==> src/rtl/alu_writeback.sv <==
// ALU result writeback: DEPTH-entry {rd,data} queue to the register file, arch flags register, forwarding lookup.
// Latency 1 (no bypass); in_ready = !full, stalls while the register file withholds rf_ready.
module alu_writeback #(
   parameter int DATA_W = 32,
   parameter int RA_W   = 5,
   parameter int DEPTH  = 2
) (
   input  logic              clk,
   input  logic              rst,
   input  logic              in_valid,
   output logic              in_ready,
   input  logic [DATA_W-1:0] in_result,
   input  logic [7:0]        in_flags,
   input  logic [3:0]        in_op,
   input  logic [RA_W-1:0]   in_rd,
   input  logic              in_wr,
   output logic              rf_we,
   output logic [RA_W-1:0]   rf_waddr,
   output logic [DATA_W-1:0] rf_wdata,
   input  logic              rf_ready,
   output logic [7:0]        flags_q,
   input  logic              sw_flags_we,
   input  logic [7:0]        sw_flags,
   input  logic [RA_W-1:0]   fwd_rd,
   output logic              fwd_hit,
   output logic [DATA_W-1:0] fwd_data,
   output logic [31:0]       retired
);
   localparam int PW = $clog2(DEPTH);
   localparam int CW = $clog2(DEPTH + 1);
   localparam logic [3:0] OP_CMP = 4'hC;

   logic [RA_W-1:0]   rd_mem_q   [DEPTH];
   logic [RA_W-1:0]   rd_mem_d   [DEPTH];
   logic [DATA_W-1:0] data_mem_q [DEPTH];
   logic [DATA_W-1:0] data_mem_d [DEPTH];
   logic [PW-1:0]     wr_ptr_q, wr_ptr_d;
   logic [PW-1:0]     rd_ptr_q, rd_ptr_d;
   logic [CW-1:0]     count_q, count_d;
   logic [31:0]       retired_q, retired_d;
   logic [7:0]        flags_d;

   logic full, empty, accept, enq, deq;
   logic [PW-1:0] idx;

   // Upper ALU flag bits are architecturally owned by software, never by the ALU.
   logic unused_in_flags;
   assign unused_in_flags = ^in_flags[7:4];

   assign full     = (count_q == CW'(DEPTH));
   assign empty    = (count_q == '0);
   assign accept   = in_valid && !full;
   assign enq      = accept && in_wr && (in_op != OP_CMP) && (in_rd != '0);
   assign deq      = !empty && rf_ready;

   assign in_ready = !full;
   assign rf_we    = !empty;
   assign rf_waddr = empty ? '0 : rd_mem_q[rd_ptr_q];
   assign rf_wdata = empty ? '0 : data_mem_q[rd_ptr_q];
   assign retired  = retired_q;

   always_comb begin
      rd_mem_d   = rd_mem_q;
      data_mem_d = data_mem_q;
      wr_ptr_d   = wr_ptr_q;
      rd_ptr_d   = rd_ptr_q;
      count_d    = count_q;
      retired_d  = retired_q;
      flags_d    = flags_q;
      if (enq) begin
         rd_mem_d[wr_ptr_q]   = in_rd;
         data_mem_d[wr_ptr_q] = in_result;
         wr_ptr_d             = wr_ptr_q + PW'(1);
      end
      if (deq) begin
         rd_ptr_d  = rd_ptr_q + PW'(1);
         retired_d = retired_q + 32'd1;
      end
      case ({enq, deq})
         2'b10:   count_d = count_q + CW'(1);
         2'b01:   count_d = count_q - CW'(1);
         default: count_d = count_q;
      endcase
      // Software load first so an ALU accept in the same cycle owns the low nibble.
      if (sw_flags_we) flags_d = sw_flags;
      if (accept)      flags_d[3:0] = in_flags[3:0];
   end

   // Walk oldest to youngest so the last match is the youngest producer.
   always_comb begin
      fwd_hit  = 1'b0;
      fwd_data = '0;
      idx      = '0;
      for (int i = 0; i < DEPTH; i++) begin
         idx = rd_ptr_q + PW'(i);
         if ((CW'(i) < count_q) && (fwd_rd != '0) && (rd_mem_q[idx] == fwd_rd)) begin
            fwd_hit  = 1'b1;
            fwd_data = data_mem_q[idx];
         end
      end
   end

   always_ff @(posedge clk) begin
      if (rst) begin
         for (int i = 0; i < DEPTH; i++) begin
            rd_mem_q[i]   <= '0;
            data_mem_q[i] <= '0;
         end
         wr_ptr_q  <= '0;
         rd_ptr_q  <= '0;
         count_q   <= '0;
         retired_q <= '0;
         flags_q   <= '0;
      end else begin
         rd_mem_q   <= rd_mem_d;
         data_mem_q <= data_mem_d;
         wr_ptr_q   <= wr_ptr_d;
         rd_ptr_q   <= rd_ptr_d;
         count_q    <= count_d;
         retired_q  <= retired_d;
         flags_q    <= flags_d;
      end
   end
endmodule

==> config.mk <==
export PLATFORM = asap7
export DESIGN_NAME = alu_writeback
export DESIGN_NICKNAME = d
export VERILOG_FILES = /design/src/rtl/alu_writeback.sv
export SDC_FILE = /design/constraint.sdc
export NUM_CORES = 1
export LEC_CHECK = 0
export ABC_AREA = 1
export BUFFER_PORTS_ARGS = -buffer_cell BUFx2_ASAP7_75t_R
export CAP_MARGIN = 10
export CORE_MARGIN = 2.5
export CORE_UTILIZATION = 62
export CORNER = BC
export DETAILED_ROUTE_END_ITERATION = 10
export PLACE_DENSITY_LB_ADDON = 0.1
export SYNTH_ARGS = -nofsm -noshare
export SYNTH_HDL_FRONTEND = slang
export SYNTH_SLANG_ARGS = --single-unit
export TNS_END_PERCENT = 5
==> constraint.sdc <==
# times in ps, capacitances in fF
create_clock -name clk -period 570 [get_ports clk]
set_clock_uncertainty 10 [all_clocks]
set_input_delay 85.5 -clock clk [delete_from_list [all_inputs] [get_ports clk]]
set_output_delay 85.5 -clock clk [all_outputs]
set_load 10 [all_outputs]
==> out/metrics.cfg, run 1 <==
[outcome]
status=finished, final reports clean

[floorplanning]
num_rows=51
fp.dieH_um=19.1
die_x_um=19.1
die-area_sq_um=366
core_area_sq_um=194
initial_core_util_pct=63.9
io_pins=180

[routing]
remaining_drc_errors=0
wire_per_inst_um=1.96
drt_wl_total_um=2640
num_vias=8924
drt-pass1-iter-count=3
vias_per_cell=6.61
drtAntennaViolNets=0
drtIter0Drc=131

[synthesis]
ys_warn_count=1
synth_nets=1170
ys_ff_latch=118
synth_compound_area_share_pct=27.0
yosysUniqueCellTypes=28
syn-instance-count=1102
synthTopCellsByArea=DFFHQNx1 28%, NOR2x1 14%, OAI21x1 12%
synth_top_cell_by_area=DFFHQNx1
netlist_area_sq_um=124
synth_top_area_share_pct=27.8
synth_comb_area_leader=simple AND/OR/NAND/NOR gates
synthAdderAreaFrac_pct=0
synthXorXnorAreaFrac_pct=1.16
syn_area_per_cell_sq_um=0.112
yosysSeqAreaShare_pct=27.8
synth-simple-area-share_pct=32.4

[critical_path]
cp-start-kind=register
cp_data_required_time_ps=475
arrival_ps=381
critPathKind=register to output port
crit_fanout=32
crit_path_end_kind=output port

[cells_and_area]
antenna_cells=0
mostFrequentLayoutCells=204 x NOR2x1, 175 x INVx1, 175 x BUFx2
drive_above_1_share_pct=26.0
fill_cells=1137
multi_input_area_sq_um=75.1
final_common_cell=NOR2x1
layout.nets=1303
postLayoutCoreUtil_pct=72.8
area_growth_pct=14.0
seqCellArea_sq_um=34.4
instances_no_fill=1350

[clocking]
clk_root_buffer_cell=BUFx4
h-tree-depth=4
clock-sinks=118
cts_hold_buf=0
cts_tree=done
clkLatencyLatePin_ps=62
postCtsSetupBuffers=0
post_cts_resized=0
cts-buffers-inserted=17
cts_buffer_depth=2
clk_pin_slew_ps=11

[sta]
min_period_ps=477
slew_violations=0
fmax_ghz=2.10
hold_viol_final=0
setup_viol_count_final=0
finalSetupTns_ps=0
fin_crit_sh_pct=83.7
slew-limit-headroom_pct=38.4
tightest_slew_ps=197
rsz0062_at_grt=false

[global_route]
grt_pass1_wl_um=4190
grt_pass1_vias=8539
grt_overflow=0
grt_max_degree=98
grt_usage_pct=8.77

[power_and_ir_drop]
vdd_drop_max_mv=2.44
p_leak_uw=0.0864
p_per_area_nw_per_um2=7220

[place]
placed_cells=1318
gp_congestion=0.526
io_buffers=175
dp_hpwl_um=1940

[worst_hold_path]
hp-class=primary input to register

[run]
maxCapViolCount=0

-- synthesized netlist by cell type, drive strengths merged --
cell / count
BUF: 71
OA211: 7
NAND3: 42
OR4: 4
AND2: 50
OR2: 1
NAND2: 66
OAI21: 123
OA21: 16
DFFHQN: 118
AND3: 18
AOI211: 2
AOI21: 50
NOR3: 8
AND4: 4
AO21: 119
XOR2: 9
INV: 179
NOR2: 215
-- cell families (layout without fill, tap and decap cells) --
kind of cell,after synthesis,count (layout)
and+or+nand+nor,408,408
DFF,118,118
xor gates and xnor gates,9,9
buffers and inverters,250,396
AOI/OAI and AO/OA,317,317
-- metal layers --
metal	up-vias	global-route usage, %	wire [um]	share of wire (%)
M5	0	3.36	147	5.6
M1	3743	-	-	-
M6	0	0	0	0
M3	436	18.0	1280	49
M4	112	4.08	306	12
M7	-	0	0	0
M2	4633	17.3	902	34
-- per-stage QoR --
stage	hold WS, ps	instance area, sq um	total power (uW)	setup slack [ps]
after floorplan	32.6	124	518	240
after global placement	34.8	134	538	151
after detailed placement	35.4	134	540	149
after CTS	26.0	141	1020	82.2
after global routing	24.6	141	1040	74.4
final	28.1	141	1020	93.1
-- sequential cells by signal, indices dropped and copies added, names as in the netlist --
signal and flops:
rd_mem_q 10, wr_ptr_q 1, rd_ptr_q 1, count_q 2
flags_q 8, data_mem_q 64, retired 32
-- area by class of cell --
| class | count | share of cell area [%] |
|---|---|---|
| multi-input combinational | 734 | 53.2 |
| clock buffer | 28 | 4.84 |
| inverter | 179 | 5.61 |
| clock inverter | 4 | 0.206 |
| timing repair buffer | 185 | 9.73 |
| sequential | 118 | 24.4 |
| tap | 102 | 2.10 |
-- worst paths after layout --
check | startpoint | endpoint | slack [ps] | depth (start not counted)
worst min register to register | retired[23] | retired[23] | 36 | 1
worst max-delay path | rd_ptr_q | fwd_data[13] | 93 | 9
worst max register to register | count_q[0] | data_mem_q[10] | 247 | 9
worst min-delay path | in_result[19] | data_mem_q[51] | 28 | 3
-- power breakdown --
part,internal (uW),switching (uW)
logic,63.5,122
registers,332,12.2
clock network,348,142
-- critical path, stage by stage, from the launching register on --
cell      delay [ps]
DFFHQNx3          72
INVx1             26
NAND2x1           15
NAND2x1           14
AND2x2            20
OAI21x1           12
NOR2x2            61
NAND3x1           37
OAI21x1           12
BUFx2             29
(Power assumes the default switching activity.)
==> run 2: changes to the inputs <==
CORE_UTILIZATION = 57   (was 62)
clock period = 450 ps   (was 570 ps; I/O delays follow)
==> out/metrics.cfg, run 2 (synthesis results as in run 1) <==
[outcome]
status=finished, final reports clean

[run]
maxCapViolCount=0

[cells_and_area]
fill_cells=1234
instances_no_fill=1363
final_common_cell=NOR2x1
antenna_cells=0
drive_above_1_share_pct=26.5
mostFrequentLayoutCells=204 x NOR2x1, 179 x BUFx2, 175 x INVx1
postLayoutCoreUtil_pct=66.9
seqCellArea_sq_um=34.4
layout.nets=1312
top_register=data_mem_q
multi_input_area_sq_um=75.1
largest_reg_flops=64
area_growth_pct=13.4

[routing]
drtAntennaViolNets=0
num_vias=8924
drt_wl_total_um=2640
wire_per_inst_um=1.94
remaining_drc_errors=0
vias_per_cell=6.55
drt-pass1-iter-count=4
drtIter0Drc=154

[critical_path]
ff2ff_setup_slack_ps=155
critPathKind=register to output port
cp_data_required_time_ps=373
crit_path_end_kind=output port
crit_path_start=rd_ptr_q
timing.rr.end=data_mem_q[20]
arrival_ps=350
worst-r2r-cell-count=9
r2r-start=count_q[0]
crit_fanout=33
cp-start-kind=register

[power_and_ir_drop]
p_seq_share_pct=38.2
vdd_drop_max_mv=3.28
p_leak_uw=0.0856
switchingPower_uw=341
power_frac_clock_pct=40.9
power_frac_comb_pct=20.9
netSwitchingFraction_pct=29.9
p_int_uw=800
p_per_area_nw_per_um2=8110

[sta]
rsz0062_at_grt=false
slew_violations=0
finalSetupTns_ps=0
min_period_ps=427
fin_crit_sh_pct=94.9
tightest_slew_ps=174
worst_slack_ps=22.9
fmax_ghz=2.34
slew-limit-headroom_pct=45.5
setup_viol_count_final=0
hold_viol_final=0

[global_route]
grt_usage_pct=8.19
grt_max_degree=125
grt_pass1_vias=8440
grt_overflow=0
grt_pass1_wl_um=4170

[worst_hold_path]
hp-class=primary input to register
hold_depth=3
min_from=in_result[7]
hold_end=data_mem_q[39]

[floorplanning]
io_pins=180
core_area_sq_um=210
die_x_um=19.7
die-area_sq_um=390
initial_core_util_pct=59.0
num_rows=53
fp.dieH_um=19.7

[clocking]
clk_root_buffer_cell=BUFx4
h-tree-depth=4
clkLatencyLatePin_ps=62
clk_pin_slew_ps=11
cts_tree=done
clock-sinks=118
cts-buffers-inserted=17
cts_buffer_depth=2
cts_hold_buf=0

[place]
dp_hpwl_um=2020
pre_cts_slack_ps=63.7
gp_congestion=0.541
io_buffers=175
placed_cells=1330

-- run 2: how the worst max path moves through the flow --
stage,to,slack (ps)
after global routing,fwd_data[22],10
after CTS,fwd_data[12],7
after detailed placement,fwd_data[12],64
after global placement,fwd_data[9],67
after floorplan,fwd_data[10],156
final,fwd_data[25],23
-- run 2: timing repair --
action / CTS / global route
setup buffers: 0 / 1
resized for setup: 1 / 0
endpoints found under the setup margin: 12 / 26
-- run 2: power by group through the flow --
| stage | clock network [uW] | logic [uW] | registers [uW] |
|---|---|---|---|
| 6_report | 467 | 238 | 436 |
| 4_1_cts | 472 | 237 | 437 |
| 3_5_place_dp | 0 | 237 | 449 |
| 3_3_place_gp | 0 | 235 | 448 |
| 2_1_floorplan | 0 | 212 | 444 |
| 5_1_grt | 486 | 249 | 437 |
-- run 2: layer usage --
metal | vias to the layer above | GRT usage, % | wire, um
M1 | 3761 | - | -
M2 | 4658 | 17.0 | 981
M3 | 390 | 15.3 | 1190
M4 | 115 | 4.31 | 299
M5 | 0 | 3.66 | 173
M6 | 0 | 0 | 0
M7 | - | 0 | 0
-- run 2: cell type report --
| type | count | area share [%] |
|---|---|---|
| flip-flops and latches | 118 | 24.5 |
| well taps | 106 | 2.20 |
| multi-input cells | 734 | 53.4 |
| clock inverters | 5 | 0.280 |
| clock buffers | 27 | 3.43 |
| inverters | 179 | 5.65 |
| repair buffers | 194 | 10.5 |
-- run 2: stage by stage --
step	power (uW)	area (sq um)	hold WS, ps
6_report	1140	141	10.4
3_3_place_gp	684	135	34.6
2_1_floorplan	656	124	32.6
3_5_place_dp	685	135	34.8
4_1_cts	1150	140	7.47
5_1_grt	1170	141	6.10
-- run 2: worst max-delay path, cell delays in order (launching register included) --
cell and delay [ps]:
DFFHQNx3 67, INVx1 28, NAND2x1 11, NAND2x1 15, XOR2x2 27, NOR2x1 9, NAND2x1 8, BUFx3 34
OAI21x1 16, OAI21x1 12, BUFx2 28
==> run 3: changes to the inputs <==
BUFFER_PORTS_ARGS = -buffer_cell BUFx4_ASAP7_75t_R   (was -buffer_cell BUFx2_ASAP7_75t_R)
==> out/metrics.cfg, run 3 (synthesis results as in run 1) <==
[sta]
hold_viol_final=0
min_period_ps=429
fin_crit_sh_pct=95.3
setup_viol_count_final=0
tightest_slew_ps=182
slew_violations=0
finalSetupTns_ps=0
slew-limit-headroom_pct=43.2
rsz0062_at_grt=false
fmax_ghz=2.33

[floorplanning]
num_rows=53
fp.dieH_um=19.7
die_x_um=19.7
core_area_sq_um=210
initial_core_util_pct=59.0
die-area_sq_um=390
io_pins=180

[clocking]
clkLatencyLatePin_ps=61
clk_root_buffer_cell=BUFx4
post_cts_resized=0
cts_buffer_depth=2
h-tree-depth=4
clock-sinks=118
cts-buffers-inserted=17
cts_tree=done
clk_pin_slew_ps=11

[place]
io_buffers=175
gp_congestion=0.539
dp_hpwl_um=2030

[global_route]
grt_max_degree=105
grt_pass1_vias=8543
grt_pass1_wl_um=4200
grt_usage_pct=8.29
grt_overflow=0

[worst_hold_path]
hold_depth=3
hp-class=primary input to register

[cells_and_area]
antenna_cells=0
area_growth_pct=17.6
multi_input_area_sq_um=75.1
top_register=data_mem_q
final_common_cell=NOR2x1
mostFrequentLayoutCells=204 x NOR2x1, 176 x BUFx4, 175 x INVx1
layout.nets=1311
fill_cells=1276
drive_above_1_share_pct=26.4
seqCellArea_sq_um=34.4
postLayoutCoreUtil_pct=69.4
largest_reg_flops=64

[critical_path]
slowest_stage=DFFHQNx3
critPathKind=register to output port
cp-start-kind=register
cp_data_required_time_ps=373
arrival_ps=351
worst-r2r-cell-count=9
slowest_delay_ps=64
crit_fanout=32
crit_chain=NOR2x1 > AO21x1 > XOR2x2 > NOR2x2 > BUFx3 > NAND3x1 > OAI21x1 > BUFx4
crit_path_end_kind=output port

[routing]
num_vias=8932
m4_length_um=331
drt_wl_total_um=2640
drtIter0Drc=149
wire_per_inst_um=1.94
drt-pass1-iter-count=4
highest_layer=M5
wirelength_m2_um=932
m3_length_um=1230
remaining_drc_errors=0
drtAntennaViolNets=0
vias_per_cell=6.56

[power_and_ir_drop]
p_leak_uw=0.0921
vdd_drop_max_mv=4.04
p_per_area_nw_per_um2=7950

[outcome]
status=finished, final reports clean

[run]
maxCapViolCount=0

-- run 3: where the power goes --
group | switching, uW | internal, uW | total [uW]
registers | 14.8 | 421 | 436
clock network | 161 | 313 | 473
logic | 156 | 93.3 | 250
total | 332 | 827 | 1160
-- run 3: metrics by stage --
step / std cells / worst slack (ps) / power [uW] / hold slack (ps) / cell area (sq um)
after floorplan: 1102 / 156 / 656 / 32.6 / 124
after global placement: 1329 / 83.8 / 695 / 34.5 / 140
after detailed placement: 1329 / 82.3 / 697 / 34.9 / 140
after CTS: 1361 / 16.8 / 1160 / 14.0 / 146
after global routing: 1362 / 10.2 / 1190 / 11.9 / 146
final: 1362 / 21.1 / 1160 / 15.8 / 146
-- run 3: layout make-up --
class                           instances  area share (%)
Clock buffer                           31            3.59
Multi-Input combinational cell        734            51.5
Sequential cell                       118            23.6
Tap cell                              106            2.12
Inverter                              179            5.44
Clock inverter                          1          0.0500
Timing Repair Buffer                  193            13.7
-- run 3: worst paths after layout --
kind | from | slack, ps | to
worst max-delay path | rd_ptr_q | 21 | fwd_data[28]
worst min-delay path | in_result[19] | 16 | data_mem_q[51]
worst max register to register | count_q[0] | 136 | data_mem_q[21]
worst min register to register | retired[23] | 35 | retired[23]
-- run 3: critical path: cells and delay by family (launching register included) --
family	cells	cell delay (ps)
buffers and inverters	2	60
DFF	1	64
AOI/OAI and AO/OA	2	30
and+or+nand+nor	3	64
xor gates and xnor gates	1	26
-- run 3: layer usage --
layer  global-route usage (%)  up-vias
M7                          0        -
M6                          0        0
M5                       3.15        0
M4                       4.87      114
M3                       16.1      431
M2                       16.5     4628
M1                          -     3759
-- run 3: timing repair --
action,4_1_cts,5_1_grt
endpoints found under the hold margin,0,0
endpoints found under the setup margin,0,8
setup buffers,0,1
hold buffers,0,0
